## src/rtl/dc_pred_accum.sv

```systemverilog
// DC intra-prediction accumulator: sums four left and four top neighbour pixels
// streamed from RAM after a block preset, then emits one rounded DC value.
module dc_pred_accum (
   input  logic       CLK_HIGH,
   input  logic       RST_n,
   input  logic       preset_flag,
   input  logic       EN_LEFT,
   input  logic       EN_TOP,
   input  logic       AVAIL_LEFT,
   input  logic       AVAIL_TOP,
   input  logic [7:0] DATA_IN,
   output logic [7:0] DC_OUT,
   output logic       DC_VALID,
   output logic       BUSY
);

   typedef enum logic [1:0] {S_IDLE, S_LEFT, S_TOP, S_OUT} state_t;

   state_t     state_q, state_d;
   logic [1:0] cnt_q, cnt_d;
   logic [9:0] sum_left_q, sum_left_d;
   logic [9:0] sum_top_q, sum_top_d;
   logic       avail_left_q, avail_left_d;
   logic       avail_top_q, avail_top_d;
   logic       en_left_d_q, en_top_d_q;
   logic [7:0] dc_out_q, dc_out_d;
   logic       dc_valid_q, dc_valid_d;
   logic       busy_q, busy_d;
   logic       cap_left, cap_top;

   function automatic logic [7:0] avg8_rnd(input logic [9:0] a, input logic [9:0] b);
      logic [10:0] s;
      s = {1'b0, a} + {1'b0, b} + 11'd4;
      return 8'(s >> 3);
   endfunction

   function automatic logic [7:0] avg4_rnd(input logic [9:0] a);
      logic [10:0] s;
      s = {1'b0, a} + 11'd2;
      return 8'(s >> 2);
   endfunction

   function automatic logic [7:0] dc_calc(input logic al, input logic at,
                                          input logic [9:0] sl, input logic [9:0] st);
      logic [7:0] r;
      case ({al, at})
         2'b11:   r = avg8_rnd(sl, st);
         2'b10:   r = avg4_rnd(sl);
         2'b01:   r = avg4_rnd(st);
         default: r = 8'd128;
      endcase
      return r;
   endfunction

   // The enable flags are delayed one edge so they line up with the RAM read data.
   assign cap_left = (state_q == S_LEFT) && en_left_d_q;
   assign cap_top  = (state_q == S_TOP)  && en_top_d_q;

   always_ff @(posedge CLK_HIGH or negedge RST_n) begin
      if (!RST_n) begin
         state_q      <= S_IDLE;
         cnt_q        <= 2'd0;
         sum_left_q   <= 10'd0;
         sum_top_q    <= 10'd0;
         avail_left_q <= 1'b0;
         avail_top_q  <= 1'b0;
         en_left_d_q  <= 1'b0;
         en_top_d_q   <= 1'b0;
         dc_out_q     <= 8'd0;
         dc_valid_q   <= 1'b0;
         busy_q       <= 1'b0;
      end else begin
         state_q      <= state_d;
         cnt_q        <= cnt_d;
         sum_left_q   <= sum_left_d;
         sum_top_q    <= sum_top_d;
         avail_left_q <= avail_left_d;
         avail_top_q  <= avail_top_d;
         en_left_d_q  <= EN_LEFT;
         en_top_d_q   <= EN_TOP;
         dc_out_q     <= dc_out_d;
         dc_valid_q   <= dc_valid_d;
         busy_q       <= busy_d;
      end
   end

   always_comb begin
      state_d = state_q;
      if (preset_flag) begin
         state_d = S_LEFT;
      end else begin
         case (state_q)
            S_LEFT:  if (cap_left && (cnt_q == 2'd3)) state_d = S_TOP;
            S_TOP:   if (cap_top  && (cnt_q == 2'd3)) state_d = S_OUT;
            S_OUT:   state_d = S_IDLE;
            default: state_d = S_IDLE;
         endcase
      end
   end

   // A preset always restarts the block, including on the OUT edge.
   always_comb begin
      cnt_d        = cnt_q;
      sum_left_d   = sum_left_q;
      sum_top_d    = sum_top_q;
      avail_left_d = avail_left_q;
      avail_top_d  = avail_top_q;
      dc_out_d     = dc_out_q;
      dc_valid_d   = 1'b0;
      busy_d       = busy_q;
      if (preset_flag) begin
         cnt_d        = 2'd0;
         sum_left_d   = 10'd0;
         sum_top_d    = 10'd0;
         avail_left_d = AVAIL_LEFT;
         avail_top_d  = AVAIL_TOP;
         busy_d       = 1'b1;
      end else begin
         case (state_q)
            S_LEFT: begin
               if (cap_left) begin
                  sum_left_d = sum_left_q + {2'b00, DATA_IN};
                  cnt_d      = cnt_q + 2'd1;
               end
            end
            S_TOP: begin
               if (cap_top) begin
                  sum_top_d = sum_top_q + {2'b00, DATA_IN};
                  cnt_d     = cnt_q + 2'd1;
               end
            end
            S_OUT: begin
               dc_out_d   = dc_calc(avail_left_q, avail_top_q, sum_left_q, sum_top_q);
               dc_valid_d = 1'b1;
               busy_d     = 1'b0;
            end
            default: ;
         endcase
      end
   end

   assign DC_OUT   = dc_out_q;
   assign DC_VALID = dc_valid_q;
   assign BUSY     = busy_q;

endmodule

```

## config.mk

```make
export PLATFORM = ihp-sg13g2
export DESIGN_NAME = dc_pred_accum
export DESIGN_NICKNAME = d
export VERILOG_FILES = /design/src/rtl/dc_pred_accum.sv
export SDC_FILE = /design/constraint.sdc
export NUM_CORES = 1
export LEC_CHECK = 0
export BUFFER_PORTS_ARGS = -buffer_cell sg13g2_buf_4
export CAP_MARGIN = 20
export CORE_ASPECT_RATIO = 1.1
export CORE_MARGIN = 24
export CORE_UTILIZATION = 45
export CTS_CLUSTER_SIZE = 6
export DETAILED_ROUTE_END_ITERATION = 10
export PLACE_DENSITY = 0.63
export SYNTH_ARGS = -nofsm -noshare
export SYNTH_HDL_FRONTEND = slang
export SYNTH_SLANG_ARGS = --single-unit
```

## constraint.sdc

```tcl
create_clock -name CLK_HIGH -period 1.8 [get_ports CLK_HIGH]
set_clock_uncertainty 0.15 [all_clocks]
set_input_delay 0.36 -clock CLK_HIGH [delete_from_list [all_inputs] [get_ports CLK_HIGH]]
set_output_delay 0.36 -clock CLK_HIGH [all_outputs]
set_load 0.005 [all_outputs]
```

==> results of run 1 <==
[worst max path at each step]
| stage | endpoint | slack (ns) | depth (start not counted) |
|---|---|---|---|
| after detailed placement | sum_left_q[9]$_DFFE_PN0P_ | -0.08 | 9 |
| after floorplan | sum_top_q[7]$_DFFE_PN0P_ | 0.05 | 9 |
| after global placement | DC_OUT[5]$_DFFE_PN0P_ | 0.007 | 8 |
| after global routing | DC_OUT[5]$_DFFE_PN0P_ | -0.13 | 8 |
| after CTS | sum_left_q[9]$_DFFE_PN0P_ | 0.0004 | 9 |
| final | DC_OUT[5]$_DFFE_PN0P_ | 0.02 | 8 |
[placed cells by master (no fill, tap or decap), drive strengths merged]
cell type  Yosys  final
xor2          25     25
mux2          11     11
buf           45    123
o21ai         32     32
nor3          18     18
a22oi         13     13
nor2b         14     14
nand3b         3      3
inv           14     16
nand3         17     17
and4           1      1
or3            3      3
a21o          10     10
nand4         11     11
dfrbpq        38     38
nand2b         7      7
a21oi         21     21
or2           15     15
and3           5      5
nor4           5      5
and2          19     19
nand2         45     45
a221oi        13     13
nor2          64     64
or4            2      2
xnor2         30     30
[logic make-up (layout without fill, tap and decap cells)]
kind of cell | count (synthesis) | in the layout | synth area share
flops | 38 | 38 | 0.290
simple gates | 229 | 229 | 0.308
buf+inv | 59 | 139 | 0.0988
xor+xnor | 55 | 55 | 0.125
mux | 11 | 11 | 0.0311
compound gates | 89 | 89 | 0.147
[stage by stage]
| stage | cells | hold slack (ns) | setup slack, ns |
|---|---|---|---|
| floorplan | 481 | 0.120 | 0.0479 |
| global placement | 535 | 0.124 | 0.00693 |
| detailed placement | 535 | 0.128 | -0.0800 |
| CTS | 546 | 0.0470 | 0.000403 |
| global route | 561 | 0.0275 | -0.127 |
| finish | 561 | 0.0675 | 0.0173 |
[where the power goes]
part / switching [W] / internal (W)
clock: 0.000216 / 0.000187
combinational: 0.000238 / 0.000217
sequential: 0.0000413 / 0.00123
[final cells by class]
cell class	count	share of cell area
Inverter	14	0.0107
Clock buffer	9	0.0184
Sequential cell	38	0.264
Clock inverter	2	0.00153
Multi-Input combinational cell	384	0.558
Timing Repair Buffer	114	0.147
[synthesized netlist by cell type, types with 3 or more instances]
library cell	count	area share
a21o_1	10	0.020
nor4_1	5	0.0085
nand2_1	45	0.051
nand3b_1	3	0.0059
o21ai_1	32	0.045
dfrbpq_1	38	0.29
a21oi_1	20	0.028
mux2_1	11	0.031
nand4_1	11	0.019
a221oi_1	13	0.029
buf_8	5	0.018
or2_1	15	0.021
inv_1	14	0.012
nand3_1	17	0.024
buf_1	22	0.025
a22oi_1	13	0.022
nor2b_1	14	0.020
buf_4	8	0.018
buf_2	8	0.011
xor2_1	25	0.057
nor2_1	64	0.072
and3_1	4	0.0079
xnor2_1	30	0.068
nor3_1	17	0.024
nand2b_1	7	0.0099
and2_1	18	0.025
[registers in the layout (all words and copies together) (netlist names), 2 cells and up]
signal      cells
sum_left_q     10
sum_top_q      10
DC_OUT          8
cnt_q           2
state_q         2
[metal layers]
metal	GRT usage	routed length [um]	vias to the layer above
Metal1	-	-	1819
Metal2	0.153	6610	1522
Metal3	0.0941	5210	90
Metal4	0.000633	516	0
Metal5	0	0	-
[what timing repair did]
item                                    in CTS  in global routing
gates resized for setup                      2                 20
pin swaps                                    4                 24
hold buffers                                 0                  0
endpoints found under the setup margin       4                 15
setup buffers                                0                 15
==> metrics.md, run 1 <==
| Metric | Value |
|---|---|
| Flops & latches, synth | 38 |
| Worst-Skew Late Latency | 0.23 ns |
| Top FF cell, synth | dfrbpq_1 |
| CP Class | register to register |
| Seq/Total Area, Yosys | 0.290 |
| Syn Std Cell Area | 6410 sq um |
| Worst path cell trace | xor2_1 -> a221oi_1 -> o21ai_1 -> a21o_1 -> a221oi_1 -> xnor2_1 -> a221oi_1 -> a221oi_1 |
| Final Hold Viols | 0 |
| DRT iter0 DRCs | 177 |
| Post-route DRC | 0 |
| FF-to-FF path depth | 8 |
| Via count | 3431 |
| Arrival time worst endpoint | 1.72 ns |
| Worst R2R Setup Slack | 0.02 ns |
| Worst path top cell family by delay | compound AO/OA/AOI/OAI gates |
| Ratio of cells with drive above 1 in the final layout | 0.109 |
| H-Tree Depth | 3 |
| Synth Instances | 481 |
| Clock sink total | 38 |
| Hold Startpoint | EN_TOP |
| Hold Path Sink | en_top_d_q$_DFF_PN0_ |
| Hold Path Depth | 1 |
| Footprint of the multi-input gates | 3960 sq um |
| Tcrit/Tclk final | 0.990 |
| TAP cells | 0 |
| Clock transition at path regs | 0.05 ns |
| Final setup violating endpoints | 0 |
| Worst min path class | input pin to register |
| Die span in y | 173 um |
| Slew headroom | 0.876 |
| Via density | 6.12 |
| Final Slew Violations | 0 |
| Minimum clock period | 1.78 ns |
| # fillers | 853 |
| Power Total | 0.00213 W |
| Setup_tns | 0 ns |
| Die W | 162 um |
| Distinct cells, synth | 35 |
| Max-fanout violation count | 0 |
| Worst flop-to-flop path startpoint | sum_top_q[3]$_DFFE_PN0P_ |
| Sequential cell area | 1870 sq um |
| Final net count | 576 |
| First-pass GRT wire length | 20000 um |
| Tot GR Track Use | 0.0604 |
| RSZ-0062 raised after global routing | yes |
| GR Overflow Total | 0 |
| Post-Syn Area per Cell | 13.3 sq um |
| Largest net degree at the start of global routing | 9 |
| WP buf/inv | 0 |
| MaxCap Viol Count | 0 |
| Final RePlAce weighted congestion | 0.481 |
| Finished Cell Area | 7100 sq um |
| Synth Net Count | 496 |
| Placed cell area | 6750 sq um |
| Setup crit start kind | register |
| Detailed-route wire length per cell | 22.0 um |
| PD cells | 300 nW/um^2 |
| Max VDD drop | 3.14 mV |
| First-pass detailed-route iteration total | 4 |
| DIE AREA | 28000 sq um |
| Diode count | 0 |
| Pleak | 442 nW |
| Core area | 13800 sq um |
| Hpwl dp | 9570 um |
| Initial Util | 0.466 |
| I/O pin count | 25 |
| Final core utilization | 0.516 |
| Crit. End Element | register |
| Port buffer count | 24 |
| Worst-path maximum fanout | 4 |
| CP Launch Point | sum_top_q[3]$_DFFE_PN0P_ |
| Initial antenna violation count | 0 |
| Status | finished, final reports clean |
| Final WL | 12300 um |
| Final ANT Viol Nets | 0 |
| FF-to-FF End | DC_OUT[5]$_DFFE_PN0P_ |
| Fmax | 0.561 GHz |
| CP most frequent cell | a221oi_1 |
| Slowest-stage cell, CP | a221oi_1 |
| Longest Clk Path Bufs | 2 |
| CP max stage delay | 0.22 ns |
| Warnings, synthesis | 1 |
| Measured slew at the worst slew-check pin | 0.312 ns |
| Clock root cell | buf_4 |
| CP required | 1.74 ns |
| CTS Buf Count | 9 |
| Synth-to-layout area growth | 10.7% |
| Cell Rows | 32 |
| CTS tree | done |
| Number of global-route vias before repair | 3343 |
Note: power is estimated with default switching activity, not from simulation.
==> run 2, diff against run 1 <==
--- a/config.mk
+++ b/config.mk
@@ -12,7 +12,7 @@
 export CORE_UTILIZATION = 45
 export CTS_CLUSTER_SIZE = 6
 export DETAILED_ROUTE_END_ITERATION = 10
-export PLACE_DENSITY = 0.63
+export PLACE_DENSITY = 0.6
 export SYNTH_ARGS = -nofsm -noshare
 export SYNTH_HDL_FRONTEND = slang
 export SYNTH_SLANG_ARGS = --single-unit
==> constraint.sdc (replaced) <==
create_clock -name CLK_HIGH -period 2 [get_ports CLK_HIGH]
set_clock_uncertainty 0.15 [all_clocks]
set_input_delay 0.4 -clock CLK_HIGH [delete_from_list [all_inputs] [get_ports CLK_HIGH]]
set_output_delay 0.4 -clock CLK_HIGH [all_outputs]
set_load 0.005 [all_outputs]
==> metrics.md, run 2 (same netlist as run 1, synthesis figures left out) <==
| Metric | Value |
|---|---|
| Status | finished, final reports clean |
| Final ANT Viol Nets | 0 |
| First-pass detailed-route iteration total | 4 |
| Initial Util | 0.466 |
| GR Overflow Total | 0 |
| Largest net degree at the start of global routing | 9 |
| Detailed-route wire length per cell | 21.6 um |
| Crit. End Element | register |
| Final Hold Viols | 0 |
| Metal3 Wirelength | 4900 um |
| Ratio of cells with drive above 1 in the final layout | 0.0837 |
| Diode count | 0 |
| Core area | 13800 sq um |
| Die W | 162 um |
| Die span in y | 173 um |
| Slew headroom | 0.878 |
| H-Tree Depth | 3 |
| Tcrit/Tclk final | 0.931 |
| Number of global-route vias before repair | 3173 |
| CTS tree | done |
| Clock root cell | buf_4 |
| Worst-Skew Late Latency | 0.22 ns |
| Hold_buf cts | 0 |
| Commonest non-fill, non-tap cell in the layout | nor2_1 |
| CP required | 1.94 ns |
| Worst min path class | input pin to register |
| Arrival time worst endpoint | 1.80 ns |
| RSZ-0062 raised after global routing | no |
| Via density | 6.21 |
| Setup_tns | 0 ns |
| Final RePlAce weighted congestion | 0.479 |
| Synth-to-layout area growth | 5.43% |
| Metal4 WL post-DR | 247 um |
| Final setup violating endpoints | 0 |
| Cell Rows | 32 |
| Most frequent cells in the layout | nor2_1 (64), buf_1 (50), nand2_1 (45), dfrbpq_1 (38), buf_4 (33) |
| Power Total | 0.00186 W |
| Fmax | 0.537 GHz |
| CP Class | register to register |
| Final core utilization | 0.491 |
| DIE AREA | 28000 sq um |
| Final net count | 541 |
| Measured slew at the worst slew-check pin | 0.306 ns |
| Port buffer count | 24 |
| First-pass GRT wire length | 18800 um |
| Clock transition at path regs | 0.04 ns |
| Pleak | 463 nW |
| TAP cells | 0 |
| Hpwl dp | 9190 um |
| Max-fanout violation count | 0 |
| Post-route worst setup slack | 0.138 ns |
| Longest Clk Path Bufs | 2 |
| MaxCap Viol Count | 0 |
| Max VDD drop | 2.17 mV |
| Final WL | 11400 um |
| DRT iter0 DRCs | 160 |
| CTS Buf Count | 9 |
| Initial antenna violation count | 0 |
| Worst-path maximum fanout | 6 |
| DP Worst Slack | 0.115 ns |
| I/O pin count | 25 |
| Clock sink total | 38 |
| Via count | 3268 |
| Final Slew Violations | 0 |
| Metal2 WL | 6210 um |
| Setup crit start kind | register |
| Tot GR Track Use | 0.0564 |
| Minimum clock period | 1.86 ns |
| Post-route DRC | 0 |
| PD cells | 275 nW/um^2 |
-- run 2: cell types whose count changed in the layout (fill, tap and decap cells not counted), moves of 2 or more --
cell / change
buf_1: -33
dfrbpq_1: +7
dfrbpq_2: -7
a21oi_1: +3
a21oi_2: -3
and2_1: +2
and2_2: -2
buf_8: -2
-- run 2: power by group --
group	internal [W]	switching (W)
combinational	0.000176	0.000197
clock	0.000168	0.000173
sequential	0.00110	0.0000388
total	0.00145	0.000408
-- run 2: final cells by class --
class	count	area, sq um
clock buffers	9	131
clock inverters	2	10.9
fillers	844	7000
inverters	14	76.2
multi-input cells	384	3920
flip-flops and latches	38	1860
repair buffers	79	757
-- run 2: critical path, stage by stage (launching register included) --
cell and delay [ns]:
dfrbpq_1 0.24, xor2_1 0.15, a221oi_1 0.27, o21ai_1 0.14, a21o_1 0.15, a221oi_1 0.23, xnor2_1 0.15, a221oi_1 0.11
a221oi_1 0.14
-- run 2: worst paths after layout --
kind,startpoint,to,slack [ns],depth (start not counted)
max,sum_left_q[3]$_DFFE_PN0P_,DC_OUT[5]$_DFFE_PN0P_,0.14,8
min,EN_LEFT,en_left_d_q$_DFF_PN0_,0.11,1
max reg2reg,sum_left_q[3]$_DFFE_PN0P_,DC_OUT[5]$_DFFE_PN0P_,0.14,8
min reg2reg,DC_OUT[0]$_DFFE_PN0P_,DC_OUT[0]$_DFFE_PN0P_,0.14,2
max in group asynchronous,RST_n,cnt_q[0]$_DFFE_PN0P_,1.05,3
min in group asynchronous,RST_n,DC_OUT[7]$_DFFE_PN0P_,0.25,1
-- run 2: repair_timing --
item,in CTS,in global routing
resized for setup,0,1
setup buffers,0,3
setup endpoints to repair,0,4
-- run 2: per-stage QoR --
stage | cell area [sq um] | cells | hold WS [ns]
3_3_place_gp | 6580 | 512 | 0.126
4_1_cts | 6730 | 523 | 0.0916
3_5_place_dp | 6580 | 512 | 0.129
2_1_floorplan | 6410 | 481 | 0.120
5_1_grt | 6760 | 526 | 0.0754
6_report | 6760 | 526 | 0.110
-- run 2: per-layer routing --
| metal | share of wire | vias to the layer above | track usage |
|---|---|---|---|
| Metal5 | 0 | - | 0 |
| Metal4 | 0.022 | 0 | 0 |
| Metal3 | 0.43 | 58 | 0.0879 |
| Metal2 | 0.55 | 1464 | 0.143 |
| Metal1 | - | 1746 | - |
